[src/rtl/riscv_pkg.sv]
// Shared RV32I datapath definitions: word width, reset vector, bubble encoding
// and the fetch-stage state encoding.
package riscv_pkg;

  localparam int XLEN = 32;

  localparam logic [XLEN-1:0] DEFAULT_RESET_PC = 32'h0000_0000;
  localparam logic [XLEN-1:0] NOP_INSTR        = 32'h0000_0013;
  localparam logic [XLEN-1:0] PC_STEP          = 32'd4;

  typedef enum logic [1:0] {
    BOOT  = 2'd0,
    RUN   = 2'd1,
    FAULT = 2'd2
  } fetch_state_e;

  function automatic logic is_word_aligned(input logic [XLEN-1:0] addr);
    return (addr[1:0] == 2'b00);
  endfunction

endpackage

[src/rtl/pc_register.sv]
// Program counter flop with its next-PC select: redirect load, sequential
// advance, or hold.
module pc_register
  import riscv_pkg::*;
#(
  parameter logic [XLEN-1:0] RESET_PC = DEFAULT_RESET_PC
) (
  input  logic            clk,
  input  logic            rst_n,
  input  logic            advance,
  input  logic            load,
  input  logic [XLEN-1:0] load_pc,
  output logic [XLEN-1:0] pc
);

  logic [XLEN-1:0] pc_next;

  // A redirect load wins over sequential advance; the add wraps mod 2^32.
  always_comb begin
    pc_next = pc;
    if (load) begin
      pc_next = load_pc;
    end else if (advance) begin
      pc_next = pc + PC_STEP;
    end
  end

  always_ff @(posedge clk or negedge rst_n) begin
    if (!rst_n) begin
      pc <= RESET_PC;
    end else begin
      pc <= pc_next;
    end
  end

endmodule

[src/rtl/fetch_stage.sv]
// Instruction-fetch stage: BOOT/RUN/FAULT control, PC register instance and
// the IF/ID pipeline register feeding the decoder.
module fetch_stage
  import riscv_pkg::*;
#(
  parameter logic [XLEN-1:0] RESET_PC = DEFAULT_RESET_PC
) (
  input  logic            clk,
  input  logic            rst_n,
  input  logic            stall,
  input  logic            redirect_valid,
  input  logic [XLEN-1:0] redirect_pc,
  input  logic            flush,
  output logic [XLEN-1:0] imem_addr,
  input  logic [XLEN-1:0] imem_instr,
  output logic            if_id_valid,
  output logic [XLEN-1:0] if_id_pc,
  output logic [XLEN-1:0] if_id_pc_plus4,
  output logic [XLEN-1:0] if_id_instr,
  output logic            misaligned_fault
);

  fetch_state_e    state;
  fetch_state_e    state_next;
  logic            redirect_aligned;
  logic            pc_advance;
  logic            pc_load;
  logic            capture;
  logic            invalidate;
  logic [XLEN-1:0] pc;

  assign redirect_aligned = is_word_aligned(redirect_pc);

  always_ff @(posedge clk or negedge rst_n) begin
    if (!rst_n) begin
      state <= BOOT;
    end else begin
      state <= state_next;
    end
  end

  always_comb begin
    state_next = state;
    case (state)
      BOOT:    state_next = RUN;
      RUN:     if (redirect_valid && !redirect_aligned) state_next = FAULT;
      FAULT:   if (redirect_valid && redirect_aligned) state_next = RUN;
      default: state_next = BOOT;
    endcase
  end

  // In RUN the priority is redirect, then flush, then stall, then fetch.
  always_comb begin
    pc_advance = 1'b0;
    pc_load    = 1'b0;
    capture    = 1'b0;
    invalidate = 1'b0;
    case (state)
      BOOT: begin
        invalidate = 1'b1;
      end
      RUN: begin
        if (redirect_valid) begin
          invalidate = 1'b1;
          pc_load    = redirect_aligned;
        end else if (flush) begin
          invalidate = 1'b1;
          pc_advance = !stall;
        end else if (!stall) begin
          capture    = 1'b1;
          pc_advance = 1'b1;
        end
      end
      FAULT: begin
        invalidate = 1'b1;
        pc_load    = redirect_valid && redirect_aligned;
      end
      default: begin
        invalidate = 1'b1;
      end
    endcase
  end

  pc_register #(
    .RESET_PC (RESET_PC)
  ) u_pc_register (
    .clk     (clk),
    .rst_n   (rst_n),
    .advance (pc_advance),
    .load    (pc_load),
    .load_pc (redirect_pc),
    .pc      (pc)
  );

  assign imem_addr = pc;

  // Invalidation leaves the captured PC fields alone so only valid/instr move.
  always_ff @(posedge clk or negedge rst_n) begin
    if (!rst_n) begin
      if_id_valid    <= 1'b0;
      if_id_pc       <= '0;
      if_id_pc_plus4 <= '0;
      if_id_instr    <= NOP_INSTR;
    end else if (invalidate) begin
      if_id_valid    <= 1'b0;
      if_id_instr    <= NOP_INSTR;
    end else if (capture) begin
      if_id_valid    <= 1'b1;
      if_id_pc       <= pc;
      if_id_pc_plus4 <= pc + PC_STEP;
      if_id_instr    <= imem_instr;
    end
  end

  assign misaligned_fault = (state == FAULT);

endmodule

[config.mk]
export PLATFORM = asap7
export DESIGN_NAME = fetch_stage
export DESIGN_NICKNAME = d
export VERILOG_FILES = /design/src/rtl/riscv_pkg.sv /design/src/rtl/pc_register.sv /design/src/rtl/fetch_stage.sv
export SDC_FILE = /design/constraint.sdc
export NUM_CORES = 1
export LEC_CHECK = 0
export BUFFER_PORTS_ARGS = -buffer_cell BUFx2_ASAP7_75t_R
export CORE_MARGIN = 1
export CORE_UTILIZATION = 58
export CORNER = BC
export DETAILED_ROUTE_END_ITERATION = 7
export GPL_ROUTABILITY_DRIVEN = 1
export PLACE_DENSITY = 0.88
export SYNTH_ARGS = -nofsm -noshare
export SYNTH_HDL_FRONTEND = slang
export SYNTH_SLANG_ARGS = --single-unit
export TNS_END_PERCENT = 10
[constraint.sdc]
# times in ps, capacitances in fF
create_clock -name clk -period 370 [get_ports clk]
set_clock_uncertainty 10 [all_clocks]
set_input_delay 18.5 -clock clk [delete_from_list [all_inputs] [get_ports clk]]
set_output_delay 18.5 -clock clk [all_outputs]
set_load 5 [all_outputs]
; Yosys cells after proc, flatten, opt, wreduce, memory -nomap -nowiden
; Cells that the tools add are included.
[word_totals]
reg_bits = 131
out_inout_bits = 130
word_cells = 43
[classes]
add_sub_neg = 1
eq_ne = 4
mux = 21
n_bitwise = 1
reduce_logical = 10
[op_table]
columns = op, count
row1 = two-way mux 32 bit, 4
row2 = "adder 32 x 3 -> 32 bit, second input constant", 1
row3 = two-way mux 1 bit, 13
row4 = case mux 2 bit (3 select lines), 1
row5 = logical NOT 2 bit, 2
row6 = two-way mux 2 bit, 2
row7 = AND reduction 2 bit, 2
row8 = nonzero test 2 bit, 2
row9 = "equality test 2 x 1 -> 1 bit, second input constant", 1
row10 = "equality test 2 bit, second input constant", 1
row11 = logical AND 1 bit, 2
row12 = logical NOT 1 bit, 2
row13 = "inequality test 2 x 1 -> 1 bit, second input constant", 1
row14 = "inequality test 2 bit, second input constant", 1
row15 = case mux 1 bit (2 select lines), 1
row16 = inverter 1 bit, 1

; Depth between registers and ports, before layout
; Gate-level depths: netlist of the first run.
[depth]
ltp_word = 6
depth_mapped = 8
mapped_depth_nobuf = 5

; Hierarchy
; From an unflattened synthesis of the first run, not the netlist that was laid out.
[unflattened]
hier_cells = 763
hier_area_um2 = 105.063
[modules_own_cells]
columns = module, n_inst, cells_per_inst, area_per_inst_um2, seq_area_each_um2
row1 = fetch_stage, 1, 544, 75.656, 36.771
row2 = pc_register, 1, 219, 29.408, 12.131

; Least setup slack after synthesis of the first run
; No wires, ideal clock.
[synth_path]
path_type = register -> register
start = reg u_pc_register.pc[3]
end = reg if_id_pc_plus4[23]
setup_ps = 14.8
arrival_ps = 211.8
required_time_ps = 345.2
slack_ps = 133.4
stages_incl_launch_ff = 7
n_path_buf = 1
synth_period_minus_slack_ps = 236.6
path_cell_list = DFFASRHQNx1 > OR5x1 > BUFx6f > OR3x2 > OR5x1 > XNOR2x2 > AO21x1
[synth_via]
elab_chain_len = 1
[synth_lines]
columns = element, line
row1 = from (decl), pc_register.sv:13  ; output logic [XLEN-1:0] pc
row2 = from (signal assigned), pc_register.sv:32  ; pc <= pc_next;
row3 = adder 32 x 3 -> 32 bit, fetch_stage.sv:110  ; if_id_pc_plus4 <= pc + PC_STEP;
row4 = to (signal assigned), fetch_stage.sv:110
row5 = to (decl), fetch_stage.sv:18  ; output logic [XLEN-1:0] if_id_pc_plus4,
; Every way passes these cells.
; A chain may end at the register's enable or synchronous reset.

; Worst setup path after layout of the first run
[layout_path]
start = reg state[0]
end = reg u_pc_register.pc[27]
[layout_via]
elab_chain_len = 3
elab_cells_between_ends = 6
classes_between = 2 x eq/ne / 3 x mux / 1 x reduce/logical
[layout_lines]
columns = element, line
row1 = from (decl), fetch_stage.sv:23  ; fetch_state_e state;
row2 = from (signal assigned), fetch_stage.sv:38  ; state <= state_next;
row3 = equality test 2 bit / equality test 2 x 1 -> 1 bit (equally long branches), fetch_stage.sv:58  ; case (state)
row4 = case mux 1 bit (2 select lines) / two-way mux 1 bit (equally long branches), fetch_stage.sv:58
row5 = two-way mux 32 bit / nonzero test 2 bit (equally long branches), --
; Several ways; a longest one is shown, not always the timed one.

==> results.json, run 1 <==
{
  "rows": 45,
  "gr-total-overflow": 0,
  "port_buffers": 192,
  "criticalPathCategory": "register to register",
  "post-cts-setup-buffers": 0,
  "synth_cells": 629,
  "layout_common_cells": "428 x BUFx2, 135 x INVx1, 125 x DFFASRHQNx1, 125 x TIEHIx1, 50 x AO21x1",
  "vias_per_cell": 7.02,
  "p_per_area_mw_per_mm2": 20900,
  "ys_ff_latch": 125,
  "worstRegToRegCells": 7,
  "hold_path.class": "input pin to register",
  "rsz0062_at_grt": "false",
  "synth_area_um2": 90.4,
  "drive_gt1_share_pct": 46.9,
  "grt_max_degree": 74,
  "fin_crit_sh_pct": 83.4,
  "synth.distinct_cells": 34,
  "synth_area_per_cell_um2": 0.144,
  "maxCapViolations": 0,
  "setup_tns_ps": 0,
  "clkLatencyLatePin_ps": 62,
  "diodes": 0,
  "fmax_mhz": 3240,
  "die-area_um2": 210,
  "grt_pass1_vias": 7911,
  "yosys.area.top_type_share_pct": 52.4,
  "grt_pass1_wl_um": 4040,
  "drc": 0,
  "antenna_left": 0,
  "fin_area_um2": 133,
  "layout_commonest_cell": "BUFx2",
  "endpoint_kind": "register",
  "reg2reg_slack_ps": 61,
  "placed_area_um2": 110,
  "area_growth_pct": 46.8,
  "outcome": "finished clean",
  "io_pins": 199,
  "wl_per_cell_um": 2.28,
  "clock_sinks": 125,
  "start_kind": "register",
  "numCtsBuffers": 17,
  "crit_start": "state[0]",
  "min_period_ps": 309,
  "required_ps": 414,
  "start_util_pct": 59.9,
  "r2r-start": "state[0]",
  "routed_wl_um": 2890,
  "htreeDepth": 4,
  "dp_hpwl_um": 1560,
  "holdPathStages": 5,
  "grt_use_total_pct": 15.3,
  "cts_buffer_depth": 2,
  "ctsResizeCount": 0,
  "slew_viol_final": 0,
  "crit_fanout": 42,
  "synth.area.top_cells": "DFFASRHQNx1 52%, INVx1 6.5%, AO32x1 5.4%",
  "cp.arrival_ps": 353,
  "fin_nets": 1232,
  "slew_headroom_pct": 39.0,
  "min_to": "u_pc_register.pc[19]",
  "drt_iter0_drc": 331,
  "power.total_w": 0.00277,
  "path_clk_slew_ps": 10,
  "die_h_um": 14.5,
  "r2r_end": "u_pc_register.pc[27]",
  "hold_viol": 0,
  "ys_warn_count": 1,
  "gp_congestion": 0.585,
  "min_from": "redirect_pc[19]",
  "ir_drop_v": 0.00566,
  "vias": 8885,
  "ys_seq_area_share_pct": 52.4,
  "tightest_slew_ps": 195,
  "finalSetupViolations": 0,
  "synth_top_area_cell": "DFFASRHQNx1",
  "core_area_um2": 151,
  "cts_root_buffer": "BUFx4",
  "cts_tree": "done",
  "p_leak_nw": 66.3,
  "die_x_um": 14.5,
  "firstDrtPassIters": 4
}
-- sequential cells by signal (all words and copies together) (netlist names) --
register / count
state: 2
if_id_pc: 30
if_id_instr: 32
u_pc_register.pc: 30
if_id_pc_plus4: 30
if_id_valid: 1
-- routing by layer --
layer | GRT usage, % | up-vias | wire length (um)
M3 | 32.6 | 1066 | 1510
M5 | 7.50 | 2 | 231
M1 | - | 3022 | -
M7 | 0 | - | 0
M2 | 30.8 | 4569 | 721
M4 | 4.15 | 226 | 424
M6 | 0 | 0 | 0
-- worst max path at each step --
stage | end | slack, ps
2_1_floorplan | if_id_pc_plus4[23] | 133
3_3_place_gp | u_pc_register.pc[28] | 83
3_5_place_dp | u_pc_register.pc[21] | 81
4_1_cts | u_pc_register.pc[28] | 74
5_1_grt | u_pc_register.pc[27] | 54
6_report | u_pc_register.pc[27] | 61
-- kinds of logic (layout without fill, tap and decap cells) --
group / count (synthesis) / in the layout / synth area share, %
other: 2 / 131 / 0.0968
XOR/XNOR: 13 / 13 / 2.34
buffers and inverters: 181 / 598 / 10.5
flip-flops: 125 / 125 / 52.4
AO/OA/AOI/OAI: 173 / 173 / 21.0
AND/OR/NAND/NOR: 135 / 135 / 13.7
-- worst max-delay path, cell delays in order (launching register included) --
cell and delay [ps]:
DFFASRHQNx1 49, INVx1 23, AND4x1 32, BUFx3 31, NOR2x1 70, AO22x1 41
BUFx2 15, AO21x1 16
-- layout make-up --
type | count | area, um2
tap | 90 | 2.62
timing repair buffer | 432 | 32.0
tie | 131 | 5.73
inverter | 135 | 5.90
clock buffer | 28 | 5.22
multi-input combinational | 321 | 33.6
sequential | 125 | 47.4
fill | 559 | 18.2
clock inverter | 3 | 0.219
-- Yosys cell counts --
master       count
INVx1          135
DFFASRHQNx1    125
AO21x1          50
BUFx2           43
AO32x1          42
OA21x2          40
NAND2x1         36
NOR2x1          22
OR2x2           20
OR3x1           17
XNOR2x2         10
AND2x2           9
AO221x1          9
OAI21x1          9
OR4x1            9
AND3x1           8
AO22x1           8
AND4x1           5
OA211x2          4
AND5x1           3
AOI211x1         3
AOI22x1          3
BUFx6f           3
OR5x1            3
AOI21x1          2
NOR3x1           2
XNOR2x1          2
AO222x2          1
AO22x2           1
AOI221x1         1
OR3x2            1
TIEHIx1          1
TIELOx1          1
XOR2x2           1
-- through the flow --
stage          hold WS [ps]  setup slack [ps]  std cells  utilization [%]
6_report               1.06              61.4       1265             87.9
5_1_grt               0.185              54.1       1265             87.9
4_1_cts               -6.02              73.9       1238             86.6
3_5_place_dp           22.2              81.5       1000             73.0
3_3_place_gp           21.7              82.7       1000             73.0
2_1_floorplan         -17.3               133        758                -
-- power breakdown --
part           switching [W]  leakage (nW)  total [W]  internal (W)
Clock               0.000210          5.01   0.000600      0.000389
Combinational       0.000741          47.4    0.00129      0.000546
Sequential          0.000167          13.8   0.000887      0.000720
Total                0.00112          66.3    0.00277       0.00166
-- timing repair --
item	CTS	global route
hold endpoints to repair	120	27
hold buffers	207	27
setup endpoints to repair	0	0
No activity file was read; power rests on OpenSTA's default activity.
==> inputs of run 2 (changes only) <==
CORE_UTILIZATION = 48   (was 58)
PLACE_DENSITY = 0.78   (was 0.88)
clock period = 270 ps   (was 370 ps; I/O delays follow)
==> results.json, run 2 (synthesis results as in run 1) <==
{
  "rsz0062_at_grt": "false",
  "cts_tree": "done",
  "clock_sinks": 125,
  "ir_drop_v": 0.00928,
  "cts_buffer_depth": 2,
  "place_inst": 1034,
  "min_from": "imem_instr[0]",
  "cp.buffers_inverters": 2,
  "seqPwrFrac_pct": 30.6,
  "layout_common_cells": "446 x BUFx2, 135 x INVx1, 125 x DFFASRHQNx1, 125 x TIEHIx1, 50 x AO21x1",
  "p_per_area_mw_per_mm2": 28100,
  "setup_tns_ps": 0,
  "switching_share_pct": 40.1,
  "cp.arrival_ps": 308,
  "firstDrtPassIters": 4,
  "die-area_um2": 247,
  "die_x_um": 15.7,
  "layout.cells.non_filler": 1320,
  "largest_reg_flops": 32,
  "routed_wl_um": 2700,
  "vias": 8655,
  "r2r-start": "u_pc_register.pc[10]",
  "dp_hpwl_um": 1690,
  "wl_per_cell_um": 2.05,
  "vias_per_cell": 6.56,
  "gr-total-overflow": 0,
  "required_ps": 316,
  "grt_use_total_pct": 12.7,
  "cpMostUsedCell": "OR4x1",
  "port_buffers": 192,
  "numCtsBuffers": 17,
  "fin_nets": 1276,
  "intPower_w": 0.00229,
  "drc": 0,
  "fin_crit_sh_pct": 97.1,
  "fill_cells": 867,
  "rows": 50,
  "slew_viol_final": 0,
  "start_kind": "register",
  "hold_ws_ps": 1.04,
  "final_util_pct": 73.9,
  "io_pins": 199,
  "cts_root_buffer": "BUFx4",
  "pre_cts_slack_ps": 30.1,
  "path_clk_slew_ps": 11,
  "crit_start": "u_pc_register.pc[10]",
  "die_h_um": 15.7,
  "crit_chain": "OR4x1, OR3x2, BUFx6f, OR4x1, AO21x1, AO221x1, BUFx2",
  "tightest_slew_ps": 179,
  "critPathTopFamily": "simple AND/OR/NAND/NOR gates",
  "hold_path.class": "input pin to register",
  "p_leak_nw": 69.3,
  "criticalPathCategory": "register to register",
  "start_util_pct": 49.0,
  "endpoint_kind": "register",
  "htreeDepth": 4,
  "pwr-share-clk_pct": 21.3,
  "p_comb_share_pct": 48.1,
  "grt_max_degree": 54,
  "layout_setup_ws_ps": 7.72,
  "drt_iter0_drc": 258,
  "top_register": "if_id_instr",
  "p_switching_w": 0.00153,
  "min_period_ps": 262,
  "maxCapViolations": 0,
  "antenna_left": 0,
  "drive_gt1_share_pct": 48.9,
  "ctsResizeCount": 0,
  "clkLatencyLatePin_ps": 61,
  "area_growth_pct": 50.8,
  "crit_path_top_delay_cell": "DFFASRHQNx1",
  "cpPeakStageDelay_ps": 48,
  "finalSetupViolations": 0,
  "outcome": "finished clean",
  "grt_pass1_vias": 7863,
  "grt_pass1_wl_um": 3970,
  "fmax_mhz": 3810,
  "slew_headroom_pct": 44.0,
  "crit_fanout": 14,
  "gp_congestion": 0.569,
  "core_area_um2": 184,
  "diodes": 0,
  "hold_viol": 0,
  "layout_commonest_cell": "BUFx2"
}
==> run 2: cell types whose count changed in the layout (fill, tap and decap cells not counted), sizes merged <==
cell | previous run | this run
BUF | 460 | 501
INV | 138 | 142
==> run 2: final timing paths <==
| kind | endpoint | slack, ps | cells past startpoint |
|---|---|---|---|
| min | if_id_instr[0] | 1 | 7 |
| max in group asynchronous | if_id_pc_plus4[14] | 165 | 6 |
| max reg2reg | u_pc_register.pc[31] | 8 | 7 |
| max | u_pc_register.pc[31] | 8 | 7 |
| min in group asynchronous | if_id_instr[3] | 9 | 6 |
| min reg2reg | if_id_pc_plus4[16] | 31 | 1 |
==> run 2: power by group through the flow <==
stage	logic, W	registers (W)	clock network [W]
floorplan	0.00122	0.00117	0
global placement	0.00168	0.00117	0
detailed placement	0.00169	0.00118	0
CTS	0.00181	0.00116	0.000817
global route	0.00190	0.00118	0.000841
finish	0.00184	0.00117	0.000816
==> run 2: stage by stage <==
step | cell area [um2] | total power [W]
finish | 136 | 0.00382
global route | 136 | 0.00392
CTS | 133 | 0.00379
detailed placement | 112 | 0.00286
global placement | 112 | 0.00285
floorplan | 96.0 | 0.00239
==> run 2: final cells by class <==
class / count / area (um2) / area share (%)
Clock buffer: 25 / 4.90 / 3.60
Clock inverter: 7 / 0.569 / 0.417
Inverter: 135 / 5.90 / 4.33
Multi-Input combinational cell: 321 / 33.6 / 24.7
Sequential cell: 125 / 47.4 / 34.8
Tap cell: 100 / 2.92 / 2.14
Tie cell: 131 / 5.73 / 4.20
Timing Repair Buffer: 476 / 35.3 / 25.9
==> run 2: per-layer routing <==
layer	up-vias	wire, um	track usage (%)	part of all wire, %
M7	-	0	0	0
M4	186	356	4.02	13
M1	3109	-	-	-
M5	0	187	4.60	6.9
M3	777	1360	27.0	50
M6	0	0	0	0
M2	4583	796	26.4	29
==> run 2: timing repair <==
action,CTS,global route
hold endpoints to repair,124,37
hold buffers,215,39
setup buffers,0,0
==> run 2: worst register-to-register path, stage delays in order, from the launching register on <==
cell and delay (ps):
DFFASRHQNx1 48, OR4x1 38, OR3x2 44, BUFx6f 30
OR4x1 35, AO21x1 18, AO221x1 20, BUFx2 14
==> inputs of run 3 (changes only) <==
BUFFER_PORTS_ARGS = not set   (was -buffer_cell BUFx2_ASAP7_75t_R)
CORE_UTILIZATION = 57   (was 48)
DONT_BUFFER_PORTS = 1   (was not set)
==> results.json, run 3 (synthesis results as in run 1) <==
{
  "drc": 0,
  "die_h_um": 14.6,
  "crit_chain": "INVx1, AND5x2, BUFx3, AO32x1, BUFx2, BUFx2, BUFx2",
  "drive_gt1_share_pct": 43.1,
  "layout_common_cells": "331 x BUFx2, 135 x INVx1, 125 x DFFASRHQNx1, 125 x TIEHIx1, 50 x AO21x1",
  "layout.cells.non_filler": 1187,
  "htreeDepth": 4,
  "routed_wl_um": 2620,
  "clock_sinks": 125,
  "maxCapViolations": 0,
  "criticalPathCategory": "register to register",
  "top_register": "if_id_instr",
  "fill_cells": 661,
  "dp_hpwl_um": 1460,
  "vias": 8215,
  "tightest_slew_ps": 242,
  "p_leak_nw": 63.5,
  "port_buffers": 0,
  "hold_viol": 0,
  "crit_path_top_delay_cell": "AND5x2",
  "m3WireLength_um": 1360,
  "ir_drop_v": 0.00765,
  "start_kind": "register",
  "cts_buffer_depth": 2,
  "cp.arrival_ps": 309,
  "core_area_um2": 156,
  "p_per_area_mw_per_mm2": 28200,
  "grt_pass1_wl_um": 3410,
  "failed_checks": "setup timing",
  "numCtsBuffers": 17,
  "hold_path.class": "input pin to register",
  "path_clk_slew_ps": 11,
  "slew_headroom_pct": 24.4,
  "grt_pass1_vias": 6763,
  "area_growth_pct": 40.4,
  "cp.buffers_inverters": 5,
  "dr_wl_m4_um": 329,
  "io_pins": 199,
  "fin_nets": 1152,
  "antenna_left": 0,
  "wl_per_cell_um": 2.20,
  "rows": 46,
  "fmax_mhz": 3670,
  "vias_per_cell": 6.92,
  "finalSetupViolations": 5,
  "setup_tns_ps": -8.80,
  "cts_root_buffer": "BUFx4",
  "min_period_ps": 273,
  "clkLatencyLatePin_ps": 62,
  "grt_use_total_pct": 12.6,
  "cpPeakStageDelay_ps": 55,
  "cpMostUsedCell": "BUFx2",
  "largest_reg_flops": 32,
  "gr-total-overflow": 0,
  "seq_area_um2": 47.4,
  "grt_max_degree": 126,
  "layout_commonest_cell": "BUFx2",
  "slew_viol_final": 0,
  "drt_iter0_drc": 239,
  "firstDrtPassIters": 4,
  "fin_crit_sh_pct": 101,
  "start_util_pct": 58.1,
  "critPathTopFamily": "buffers and inverters",
  "wl_m2_um": 744,
  "cts_tree": "done",
  "die-area_um2": 213,
  "outcome": "complete, but fails checks",
  "multi_input_area_um2": 33.7,
  "diodes": 0,
  "layout_setup_ws_ps": -2.79,
  "endpoint_kind": "register",
  "crit_fanout": 29,
  "place_inst": 826,
  "gp_congestion": 0.575,
  "required_ps": 306,
  "die_x_um": 14.6
}
run 3: cell count changes in the layout (fill, tap and decap cells not counted):
cell	change
INVx3	-2
BUFx8	+6
NOR2x1	-1
INVx5	-1
BUFx2	-115
NOR2x2	+1
BUFx3	-11
BUFx12	-4
BUFx6f	+2
run 3: report_power, final:
group	internal, W	leakage [nW]	switching [W]
clock	0.000486	4.63	0.000283
combinational	0.000626	45.1	0.00101
sequential	0.000987	13.8	0.000186
run 3: metrics by stage:
stage	utilization (%)	hold WS (ps)	setup WS (ps)	instance area, um2	total power, W
floorplan	-	-22.3	33.4	96.0	0.00239
global placement	62.6	-5.52	34.2	97.5	0.00252
detailed placement	62.6	-6.46	31.4	97.5	0.00254
CTS	74.2	-40.1	9.91	115	0.00348
global route	81.6	0.593	-2.92	127	0.00366
finish	81.6	2.66	-2.79	127	0.00357
run 3: path summary, 6_finish.rpt:
path | slack (ps) | endpoint | cells after the start | startpoint
worst min-delay path | 3 | if_id_instr[2] | 6 | imem_instr[2]
min in group asynchronous | 13 | if_id_instr[3] | 6 | rst_n
worst max register to register | -3 | if_id_instr[21] | 7 | state[0]
worst max-delay path | -3 | if_id_instr[21] | 7 | state[0]
max in group asynchronous | 156 | if_id_pc[24] | 6 | rst_n
worst min register to register | 29 | if_id_pc_plus4[16] | 1 | if_id_pc_plus4[16]
run 3: final cells by class:
| class | instances | area share (%) |
|---|---|---|
| clock buffers | 27 | 3.79 |
| well taps | 92 | 2.11 |
| inverters | 135 | 4.65 |
| repair buffers | 352 | 20.8 |
| clock inverters | 4 | 0.253 |
| flip-flops and latches | 125 | 37.3 |
| multi-input cells | 321 | 26.5 |
| tie cells | 131 | 4.52 |
run 3: metal layers:
metal	track usage, %	vias to the layer above	share of wire, %
M5	4.09	2	7.0
M4	4.52	200	13
M6	0	0	0
M2	27.1	4317	28
M1	-	2862	-
M7	0	-	0
M3	26.3	834	52
run 3: what timing repair did:
| action | CTS | global route |
|---|---|---|
| endpoints found under the hold margin | 197 | 65 |
| setup endpoints to repair | 0 | 4 |
| hold buffers | 174 | 156 |
| setup buffers | 0 | 0 |
run 3: tightest hold or removal path, stage by stage:
cell and delay (ps):
BUFx2 10, BUFx2 12, BUFx2 12, AO32x1 13
BUFx2 12, BUFx2 12
